`config.mk`:
```
export PLATFORM = asap7
export DESIGN_NAME = sha2_core_p
export DESIGN_NICKNAME = d
export VERILOG_FILES = /design/src/rtl/sha2_pkg.sv /design/src/rtl/sha2_round.sv /design/src/rtl/sha2_core_p.sv
export SDC_FILE = /design/constraint.sdc
export NUM_CORES = 2
export LEC_CHECK = 0
export BUFFER_PORTS_ARGS = -buffer_cell BUFx2_ASAP7_75t_R
export CORE_UTILIZATION = 61
export CORNER = WC
export DETAILED_ROUTE_END_ITERATION = 6
export PLACE_DENSITY = 0.83
export SYNTH_ARGS = -nofsm -noshare
export SYNTH_HDL_FRONTEND = slang
export SYNTH_SLANG_ARGS = --single-unit
```
`constraint.sdc`:
```
# times in ps, capacitances in fF
create_clock -name i_Clk -period 2150 [get_ports i_Clk]
set_input_delay 430 -clock i_Clk [delete_from_list [all_inputs] [get_ports i_Clk]]
set_output_delay 430 -clock i_Clk [all_outputs]
set_load 1 [all_outputs]
```
`src/rtl/sha2_pkg.sv`:
```
// rtl/sha2_pkg.sv - SHA-2 round constants, IVs, FSM states and round functions
package sha2_pkg;

    typedef logic [0:7][31:0] sha2_words_t;

    typedef enum logic [1:0] {
        ST_IDLE,
        ST_ROUND,
        ST_FINAL
    } sha2_state_t;

    localparam logic [31:0] K [64] = '{
        32'h428a2f98, 32'h71374491, 32'hb5c0fbcf, 32'he9b5dba5,
        32'h3956c25b, 32'h59f111f1, 32'h923f82a4, 32'hab1c5ed5,
        32'hd807aa98, 32'h12835b01, 32'h243185be, 32'h550c7dc3,
        32'h72be5d74, 32'h80deb1fe, 32'h9bdc06a7, 32'hc19bf174,
        32'he49b69c1, 32'hefbe4786, 32'h0fc19dc6, 32'h240ca1cc,
        32'h2de92c6f, 32'h4a7484aa, 32'h5cb0a9dc, 32'h76f988da,
        32'h983e5152, 32'ha831c66d, 32'hb00327c8, 32'hbf597fc7,
        32'hc6e00bf3, 32'hd5a79147, 32'h06ca6351, 32'h14292967,
        32'h27b70a85, 32'h2e1b2138, 32'h4d2c6dfc, 32'h53380d13,
        32'h650a7354, 32'h766a0abb, 32'h81c2c92e, 32'h92722c85,
        32'ha2bfe8a1, 32'ha81a664b, 32'hc24b8b70, 32'hc76c51a3,
        32'hd192e819, 32'hd6990624, 32'hf40e3585, 32'h106aa070,
        32'h19a4c116, 32'h1e376c08, 32'h2748774c, 32'h34b0bcb5,
        32'h391c0cb3, 32'h4ed8aa4a, 32'h5b9cca4f, 32'h682e6ff3,
        32'h748f82ee, 32'h78a5636f, 32'h84c87814, 32'h8cc70208,
        32'h90befffa, 32'ha4506ceb, 32'hbef9a3f7, 32'hc67178f2
    };

    localparam sha2_words_t IV256 = {
        32'h6a09e667, 32'hbb67ae85, 32'h3c6ef372, 32'ha54ff53a,
        32'h510e527f, 32'h9b05688c, 32'h1f83d9ab, 32'h5be0cd19
    };

    localparam sha2_words_t IV224 = {
        32'hc1059ed8, 32'h367cd507, 32'h3070dd17, 32'hf70e5939,
        32'hffc00b31, 32'h68581511, 32'h64f98fa7, 32'hbefa4fa4
    };

    function automatic logic [31:0] rotr(input logic [31:0] x, input int n);
        return (x >> n) | (x << (32 - n));
    endfunction

    function automatic logic [31:0] big_sigma0(input logic [31:0] x);
        return rotr(x, 2) ^ rotr(x, 13) ^ rotr(x, 22);
    endfunction

    function automatic logic [31:0] big_sigma1(input logic [31:0] x);
        return rotr(x, 6) ^ rotr(x, 11) ^ rotr(x, 25);
    endfunction

    function automatic logic [31:0] small_sigma0(input logic [31:0] x);
        return rotr(x, 7) ^ rotr(x, 18) ^ (x >> 3);
    endfunction

    function automatic logic [31:0] small_sigma1(input logic [31:0] x);
        return rotr(x, 17) ^ rotr(x, 19) ^ (x >> 10);
    endfunction

    function automatic logic [31:0] ch(input logic [31:0] x, input logic [31:0] y,
                                       input logic [31:0] z);
        return (x & y) ^ (~x & z);
    endfunction

    function automatic logic [31:0] maj(input logic [31:0] x, input logic [31:0] y,
                                        input logic [31:0] z);
        return (x & y) ^ (x & z) ^ (y & z);
    endfunction

    function automatic sha2_words_t iv_words(input logic mode);
        return mode ? IV224 : IV256;
    endfunction

endpackage

```
`src/rtl/sha2_round.sv`:
```
// rtl/sha2_round.sv - one combinational SHA-2 compression round
module sha2_round
    import sha2_pkg::*;
(
    input  logic [31:0] a,
    input  logic [31:0] b,
    input  logic [31:0] c,
    input  logic [31:0] d,
    input  logic [31:0] e,
    input  logic [31:0] f,
    input  logic [31:0] g,
    input  logic [31:0] h,
    input  logic [31:0] kt,
    input  logic [31:0] wt,
    output logic [31:0] next_a,
    output logic [31:0] next_b,
    output logic [31:0] next_c,
    output logic [31:0] next_d,
    output logic [31:0] next_e,
    output logic [31:0] next_f,
    output logic [31:0] next_g,
    output logic [31:0] next_h
);

    logic [31:0] t1;
    logic [31:0] t2;

    assign t1 = h + big_sigma1(e) + ch(e, f, g) + kt + wt;
    assign t2 = big_sigma0(a) + maj(a, b, c);

    assign next_a = t1 + t2;
    assign next_b = a;
    assign next_c = b;
    assign next_d = c;
    assign next_e = d + t1;
    assign next_f = e;
    assign next_g = f;
    assign next_h = g;

endmodule

```
`src/rtl/sha2_core_p.sv`:
```
// rtl/sha2_core_p.sv - SHA-224/256 compression engine, RND_PER_CLK rounds per clock
module sha2_core_p
    import sha2_pkg::*;
#(
    parameter int RND_PER_CLK = 1,
    parameter bit SUPPORT_224 = 1'b1
) (
    input  logic         i_Clk,
    input  logic         i_Rst,
    input  logic         i_fStart,
    input  logic         i_fInit,
    input  logic         i_fMode,
    input  logic [511:0] i_Text,
    output logic         o_fReady,
    output logic         o_fDone,
    output logic [255:0] o_Text
);

    localparam int R = RND_PER_CLK;
    localparam logic [5:0] LAST_T = 6'(64 - R);

    if (!(R == 1 || R == 2 || R == 4 || R == 8)) begin : g_bad_rnd
        $error("sha2_core_p: RND_PER_CLK must be 1, 2, 4 or 8");
    end

    sha2_state_t state;
    sha2_state_t state_nxt;

    logic [31:0] w [16];
    logic [31:0] w_next [16];
    sha2_words_t wv;
    sha2_words_t hr;
    sha2_words_t h_sum;
    sha2_words_t rnd_out;
    logic [5:0]  t_cnt;
    logic        chain_valid;
    logic        mode;
    logic        mode_in;
    logic        load_iv;

    assign o_fReady = (state == ST_IDLE);
    assign mode_in  = SUPPORT_224 ? i_fMode : 1'b0;
    assign load_iv  = i_fInit | ~chain_valid;

    // Extend the window by R words so the next cycle starts at W[t+R].
    always_comb begin
        logic [31:0] x [16 + R];
        for (int i = 0; i < 16; i++) begin
            x[i] = w[i];
        end
        for (int j = 0; j < R; j++) begin
            x[16 + j] = small_sigma1(x[14 + j]) + x[9 + j] + small_sigma0(x[1 + j]) + x[j];
        end
        for (int i = 0; i < 16; i++) begin
            w_next[i] = x[R + i];
        end
    end

    for (genvar j = 0; j < R; j++) begin : g_rnd
        sha2_words_t vin;
        sha2_words_t vout;
        logic [5:0]  t_idx;

        assign t_idx = t_cnt + 6'(j);

        if (j == 0) begin : g_first
            assign vin = wv;
        end else begin : g_next
            assign vin = g_rnd[j - 1].vout;
        end

        sha2_round u_round (
            .a      (vin[0]),
            .b      (vin[1]),
            .c      (vin[2]),
            .d      (vin[3]),
            .e      (vin[4]),
            .f      (vin[5]),
            .g      (vin[6]),
            .h      (vin[7]),
            .kt     (K[t_idx]),
            .wt     (w[j]),
            .next_a (vout[0]),
            .next_b (vout[1]),
            .next_c (vout[2]),
            .next_d (vout[3]),
            .next_e (vout[4]),
            .next_f (vout[5]),
            .next_g (vout[6]),
            .next_h (vout[7])
        );
    end

    assign rnd_out = g_rnd[R - 1].vout;

    always_comb begin
        h_sum = '0;
        for (int i = 0; i < 8; i++) begin
            h_sum[i] = hr[i] + wv[i];
        end
    end

    always_ff @(posedge i_Clk) begin
        if (i_Rst) begin
            state <= ST_IDLE;
        end else begin
            state <= state_nxt;
        end
    end

    always_comb begin
        state_nxt = state;
        case (state)
            ST_IDLE:  if (i_fStart) state_nxt = ST_ROUND;
            ST_ROUND: if (t_cnt == LAST_T) state_nxt = ST_FINAL;
            ST_FINAL: state_nxt = ST_IDLE;
            default:  state_nxt = ST_IDLE;
        endcase
    end

    always_ff @(posedge i_Clk) begin
        if (i_Rst) begin
            for (int i = 0; i < 16; i++) begin
                w[i] <= '0;
            end
            wv          <= '0;
            hr          <= '0;
            t_cnt       <= '0;
            chain_valid <= 1'b0;
            mode        <= 1'b0;
            o_fDone     <= 1'b0;
            o_Text      <= '0;
        end else begin
            o_fDone <= 1'b0;
            case (state)
                ST_IDLE: begin
                    if (i_fStart) begin
                        for (int i = 0; i < 16; i++) begin
                            w[i] <= i_Text[511 - 32*i -: 32];
                        end
                        // H is seeded with the IV too, so FINAL always adds into H.
                        if (load_iv) begin
                            wv   <= iv_words(mode_in);
                            hr   <= iv_words(mode_in);
                            mode <= mode_in;
                        end else begin
                            wv <= hr;
                        end
                        t_cnt <= '0;
                    end
                end
                ST_ROUND: begin
                    wv <= rnd_out;
                    for (int i = 0; i < 16; i++) begin
                        w[i] <= w_next[i];
                    end
                    if (t_cnt != LAST_T) begin
                        t_cnt <= t_cnt + 6'(R);
                    end
                end
                ST_FINAL: begin
                    hr          <= h_sum;
                    chain_valid <= 1'b1;
                    o_fDone     <= 1'b1;
                    if (mode) begin
                        o_Text <= {h_sum[0], h_sum[1], h_sum[2], h_sum[3],
                                   h_sum[4], h_sum[5], h_sum[6], 32'h0};
                    end else begin
                        o_Text <= h_sum;
                    end
                end
                default: ;
            endcase
        end
    end

endmodule

```
After elaboration in Yosys (flattened, before gate mapping)
Memory sizes are Yosys's and may differ from the RTL's.
Cells that the tools add are included.
- bits of input ports: 517
- bits in registers: 779
- RAM bits: 512
- bits in read-only memories: 2048
- memories: 2
- bitwise operators: 62
- add/sub/neg operators: 19
- $lt $le $gt $ge: 1
- equal/unequal tests: 7
- reductions and logical operators: 8
- multiplexer cells: 56
- memories (name ; depth ; width ; rd ports ; clocked after Yosys merged registers in ; write ports ; line ; source):
    (name not given) ; 64 ; 32 ; 1 ; 0 ; 0 ; sha2_core_p.sv:81 ; .kt (K[t_idx]),
    w ; 16 ; 32 ; 16 ; 0 ; 16 ; sha2_core_p.sv:29 ; logic [31:0] w [16];
- operator list (cell ; number):
    two-way mux 32 bit ; 35
    one-hot mux 256 bit (2 select lines) ; 2
    two-way mux 256 bit ; 3
    adder 32 bit ; 18
    bitwise XOR 32 bit ; 9
    bitwise AND 32 bit ; 5
    bitwise OR 1 bit ; 33
    inverter 32 bit ; 1
    bitwise OR 10 x 32 -> 32 bit ; 1
    bitwise OR 13 x 32 -> 32 bit ; 1
    bitwise OR 14 x 32 -> 32 bit ; 1
    bitwise OR 15 x 32 -> 32 bit ; 1
    bitwise OR 19 x 32 -> 32 bit ; 1
    bitwise OR 21 x 32 -> 32 bit ; 1
    bitwise OR 25 x 32 -> 32 bit ; 1
    bitwise OR 26 x 32 -> 32 bit ; 1
    bitwise OR 30 x 32 -> 32 bit ; 1
    bitwise OR 7 x 32 -> 32 bit ; 1
    bitwise XOR 32 x 22 -> 32 bit ; 1
    bitwise XOR 32 x 29 -> 32 bit ; 1
    two-way mux 6 bit ; 2
    one-hot mux 6 bit (2 select lines) ; 1
    two-way mux 1 bit ; 10
    greater-or-equal comparator 7 bit, second input constant ; 1
    14 further kinds ; 21

Logic depth before layout (Yosys ltp)
- depth in word-level cells: 9
- depth in mapped cells: 37
- mapped depth without buffers: 35

Cells and area by module
Synthesis repeated with hierarchy kept, for this count alone.
- cells, all modules: 10747
- area total of the unflattened synthesis: 1345.880 µm²
- modules (own cells, without submodules) (module ; cells an instance ; area each (µm²) ; instances):
    sha2_core_p ; 9234 ; 1174.098 ; 1
    sha2_round ; 1513 ; 171.782 ; 1

Least setup slack after synthesis
Ideal clock, no wire load.
- kind: flip-flop to flip-flop
- start: reg wv (netlist bit g_rnd[0].vin[110])
- end: reg wv (netlist bit g_rnd[0].vin[252])
- slack: 358.0 ps
- data arrival time: 1783.5 ps
- clock period less this slack: 1792.0 ps
- required time: 2141.5 ps
- setup time: 8.5 ps
- buffers on the path: 2
- stages on the path, launching flop included: 31
- path through: DFFHQNx1 > BUFx2 > XNOR2x2 > XNOR2x2 > FAx1 > FAx1 > FAx1 > XOR2x2 > AND2x2 > AND5x1 > AO221x2 > AO21x2 > XNOR2x2 > FAx1 > OR2x2 > MAJx2 > OA211x2 > OR4x1 > AO32x1 > OA31x2 > MAJx2 > OR3x1 > AO221x1 > NAND2x1 > MAJx2 > MAJx2 > OA21x2 > OA21x2 > XNOR2x2 > OA211x2 > BUFx2
- longest elaborated chain between the ends: 9
- RTL lines (element ; line ; source):
    from (decl) ; sha2_core_p.sv:31 ; sha2_words_t wv;
    from (signal assigned) ; sha2_core_p.sv:143 ; wv <= iv_words(mode_in);
    from (signal assigned) ; sha2_core_p.sv:147 ; wv <= hr;
    from (signal assigned) ; sha2_core_p.sv:153 ; wv <= rnd_out;
    bitwise OR 21 x 32 -> 32 bit or bitwise OR 26 x 32 -> 32 bit (tied branches) ; sha2_pkg.sv:42 ; return (x >> n) | (x << (32 - n));
    bitwise XOR 32 bit (2 in a row) ; sha2_pkg.sv:50 ; return rotr(x, 6) ^ rotr(x, 11) ^ rotr(x, 25);
    adder 32 bit ; sha2_round.sv:28 ; assign t1 = h + big_sigma1(e) + ch(e, f, g) + kt + wt;
    adder 32 bit (*) (3 in a row) ; sha2_round.sv:28 ;
    adder 32 bit (*) ; sha2_round.sv:31 ; assign next_a = t1 + t2;
    one-hot mux 256 bit (2 select lines) (*) ; sha2_core_p.sv:135 ; case (state)
Mark *: on every way between the ends. The rest lies on a longest branch, timed or not.
A chain may end at the register's enable or synchronous reset.

Final worst setup path
- start: reg t_cnt[3]
- end: reg wv (netlist bit g_rnd[0].vin[255])
- longest elaborated chain between the ends: 8
- RTL lines (element ; line ; source):
    from (decl) ; sha2_core_p.sv:35 ; logic [5:0] t_cnt;
    from (signal assigned) ; sha2_core_p.sv:158 ; t_cnt <= t_cnt + 6'(R);
    inverter 6 -> 7 bit (not written as such) ; sha2_core_p.sv:81 ;
    memory (64 x 32 bit) ; -- ;
    two-way mux 32 bit (not written as such) (2 in a row) ; sha2_core_p.sv:81 ;
    adder 32 bit (2 in a row) ; sha2_round.sv:28 ;
    adder 32 bit ; sha2_round.sv:31 ;
    one-hot mux 256 bit (2 select lines) ; sha2_core_p.sv:135 ;
No other way between the ends. The select of a mux whose other input is x is not followed.

==> out/metrics.sh <==
SYNTH_ASYNC_SR_FLOP_SHARE_PCT=0
SYNTH.TOP_CELLS.BY_AREA='DFFHQNx1 (30%), XNOR2x2 (8.2%), AO21x1 (7.9%), BUFx2 (4.8%), OA21x2 (4.8%)'
DRTANTENNAVIOLNETS=0
STATUS='finished clean'
LAYOUT.FILLER_CELLS=9802
DIE-AREA_SQ_MM=0.00227
DETAILEDPLACEMENTHPWL_MM=29.2
SYNTH_LARGEST_AREA_CELL='DFFHQNx1'
TIMING_WORST_SLEW_PIN_VALUE_PS=316
DIE_W_UM=47.6
CTS-ROOT-BUF='BUFx16f'
DETAILEDROUTE.FIRSTITERATIONVIOLATIONS=4086
NUM-NETS-FINAL=10900
FINALWIRELENGTH_MM=38.9
CTS-HTREE-LEVELS=3
CRITPATHCAPTURETYPE='register'
REPORT.FINAL.SETUP_VIOL=0
AVGSYNTHCELLAREA_SQ_UM=0.126
SYN_AREA_SQ_MM=0.00127
FP-ROW-COUNT=168
WORSTSETUPSTARTPOINT='t_cnt[3]'
DR.PASS1.ITERS=7
WORST_PATH_ARRIVAL_PS=2161
SEQ_AREA_SQ_UM=377
GLOBALROUTE.TOTALOVERFLOW=0
YS_FF_LATCH=1291
FLOORPLAN.INITIALDENSITY_PCT=61.4
FINAL_HOLD_FAILS=0
ANTENNA-DIODE-COUNT=0
CTS_TREE='done'
R2R_START='t_cnt[3]'
CLK-INSERTION-DELAY-LATE_PS=146
SYN_NETS=10800
DIE_H_UM=47.6
CTS_HOLD_BUF=0
VIA_COUNT_OF_THE_FIRST_GLOBAL_ROUTING_PASS=85900
FIN_WORST_SKEW_PS=19.7
GRT_MAX_DEGREE=130
CLK_PATH_BUF_DEPTH=3
YOSYSMOSTFREQUENTCELL='DFFHQNx1'
CRITICAL_PATH_S_LARGEST_STAGE_DELAY_PS=180
NUM_IO_PINS=775
FINAL_MAX_SLEW_VIOL_COUNT=0
ROUTE.DETAILED.WL_PER_INST_UM=3.64
CRITICAL_PATH.SLOWEST_CELL='FAx1'
RSZ0062_AT_GRT='no'
TIMING.SLEW.HEADROOM_PCT=1.26
POSTSYNTHCELLCOUNT=10100
CTSRESIZECOUNT=0
TOTAL_NEGATIVE_SETUP_SLACK_PS=0
WORST-PATH-MAX-FANOUT=29
SYNTH.YOSYS.SEQ_AREA_SHARE_PCT=29.7
SYNTH.LIB_CELLS_USED.DISTINCT=47
TOP_REG_CELL_SYNTH='DFFHQNx1'
SYNTH_TOP_AREA_SHARE_PCT=29.7
PERIOD_NEEDED_PS=2052
PORTBUFFERS=774
POST_ROUTE_CELLS_DRIVE_ABOVE_1_SHARE_PCT=37.3
CORE-AREA_SQ_MM=0.00206
CTS-BUFFERS-INSERTED=75
SYNTH.CELLS.MOST_FREQUENT='DFFHQNx1 (1,291), INVx1 (1,253), AO21x1 (1,146)'
PLACE.GP.CONGESTION=0.712
FMAX_MHz=487
GRT_FIRST_PASS_WIRELENGTH_MM=54.4
MIN-DELAY-PATH-CLASS='reg2reg'
CTS_NUM_SINKS=1291
HOLDCRITSTARTPOINT='w[0][505]'
CPMOSTUSEDCELL='AO21x1'
ROUTE.DETAILED.DRC=0
YOSYS_WARNINGS=1
MAXCAPVIOLATIONS=0
VIASPERCELL=9.28
POSTCTSSETUPREPAIRBUFS=0
REQUIRED_TIME_REPORTED_FOR_THE_CRITICAL_PATH_ENDPOINT_PS=2259
CTS.CLK_SLEW.WORST_PATHS_PS=23
FINALCOREUTILIZATION_PCT=64.5
AREA.GROWTH.SYNTH_TO_FINAL_PCT=5.00
TOTAL_GLOBAL_ROUTING_TRACK_UTILIZATION_PCT=19.7
ROUTE.VIAS.TOTAL=99300
WORSTSETUPSTARTPOINTTYPE='register'
MULTI_INPUT_COMB_AREA_SQ_UM=775
CRIT_TYPE='reg2reg'
FINALCRITPERIODSHARE_PCT=95.4
==> cell type report <==
class / count / share of cell area [%]
Sequential cell: 1291 / 28.3
Inverter: 1256 / 4.14
Timing Repair Buffer: 912 / 5.18
Multi-Input combinational cell: 6683 / 58.2
Tap cell: 421 / 0.922
Clock buffer: 107 / 2.90
Clock inverter: 25 / 0.392
==> stage by stage <==
stage          setup slack (ps)  hold slack [ps]  cells  cell area [sq um]
6_report                   97.9             78.5  10700               1330
2_1_floorplan               358             74.4  10100               1270
3_5_place_dp                162             77.4  10600               1290
4_1_cts                     141             78.7  10700               1330
5_1_grt                    75.3             80.9  10700               1330
3_3_place_gp                187             76.3  10600               1290
==> path summary, 6_finish.rpt <==
kind | end | slack, ps | cells past startpoint
max | g_rnd[0].vin[255] | 98 | 30
min | w[0][505] | 78 | 1
max reg2reg | g_rnd[0].vin[255] | 98 | 30
min reg2reg | w[0][505] | 78 | 1
==> worst max-delay path: cells and delay by family, from the launching register on <==
kind            cells  cell delay (ps)
flops               1              176
fa+ha+maj           3              372
compound gates     18              827
buf+inv             1              130
simple gates        5              277
xor+xnor            3              224
==> sequential cells by signal, summed over array words and instances, names as in the netlist <==
name,flops
w,512
g_rnd.vin,256
hr,256
o_Text,256
t_cnt,6
state,2
chain_valid,1
mode,1
o_fDone,1
==> logic make-up (layout without fill, tap and decap cells) <==
logic type      after synthesis  count (layout)  synth area share [%]
simple gates               1999            1999                  13.9
compound gates             3228            3228                  28.8
flops                      1291            1291                  29.7
fa+ha+maj                   531             531                  6.70
buf+inv                    2105            2300                  9.23
xor+xnor                    925             925                  11.7
==> layout by cell type (no fill, tap or decap), types with 45 or more instances in the layout <==
cell | synthesis | final
MAJx2 | 321 | 321
AOI211x1 | 118 | 118
NOR2x1 | 548 | 548
AND3x1 | 333 | 333
INVx1 | 1253 | 1245
OA22x2 | 82 | 82
AO32x1 | 276 | 276
OR2x2 | 205 | 205
OAI21x1 | 133 | 133
DFFHQNx1 | 1291 | 1283
OA21x2 | 599 | 599
OAI22x1 | 46 | 46
NAND2x1 | 370 | 369
XOR2x2 | 275 | 275
BUFx2 | 842 | 841
AOI21x1 | 155 | 155
BUFx24 | 0 | 75
AO21x1 | 1146 | 1146
AO22x1 | 45 | 45
AO221x1 | 234 | 234
FAx1 | 210 | 210
OA211x2 | 220 | 220
OR3x1 | 212 | 212
OA222x2 | 68 | 68
AND2x2 | 279 | 279
XNOR2x2 | 645 | 645
==> metal layers <==
metal,wire (um),global-route usage (%),vias up,share of wire (%)
M1,-,-,34100,-
M2,10700,41.0,52500,28
M3,17800,38.2,11000,46
M4,7510,9.34,1536,19
M5,2600,7.90,94,6.7
M6,128,0.248,19,0.33
M7,100,0.433,-,0.26
Power is not shown: default switching activity piles up to over one toggle a cycle in this logic, so the estimate is an artifact.
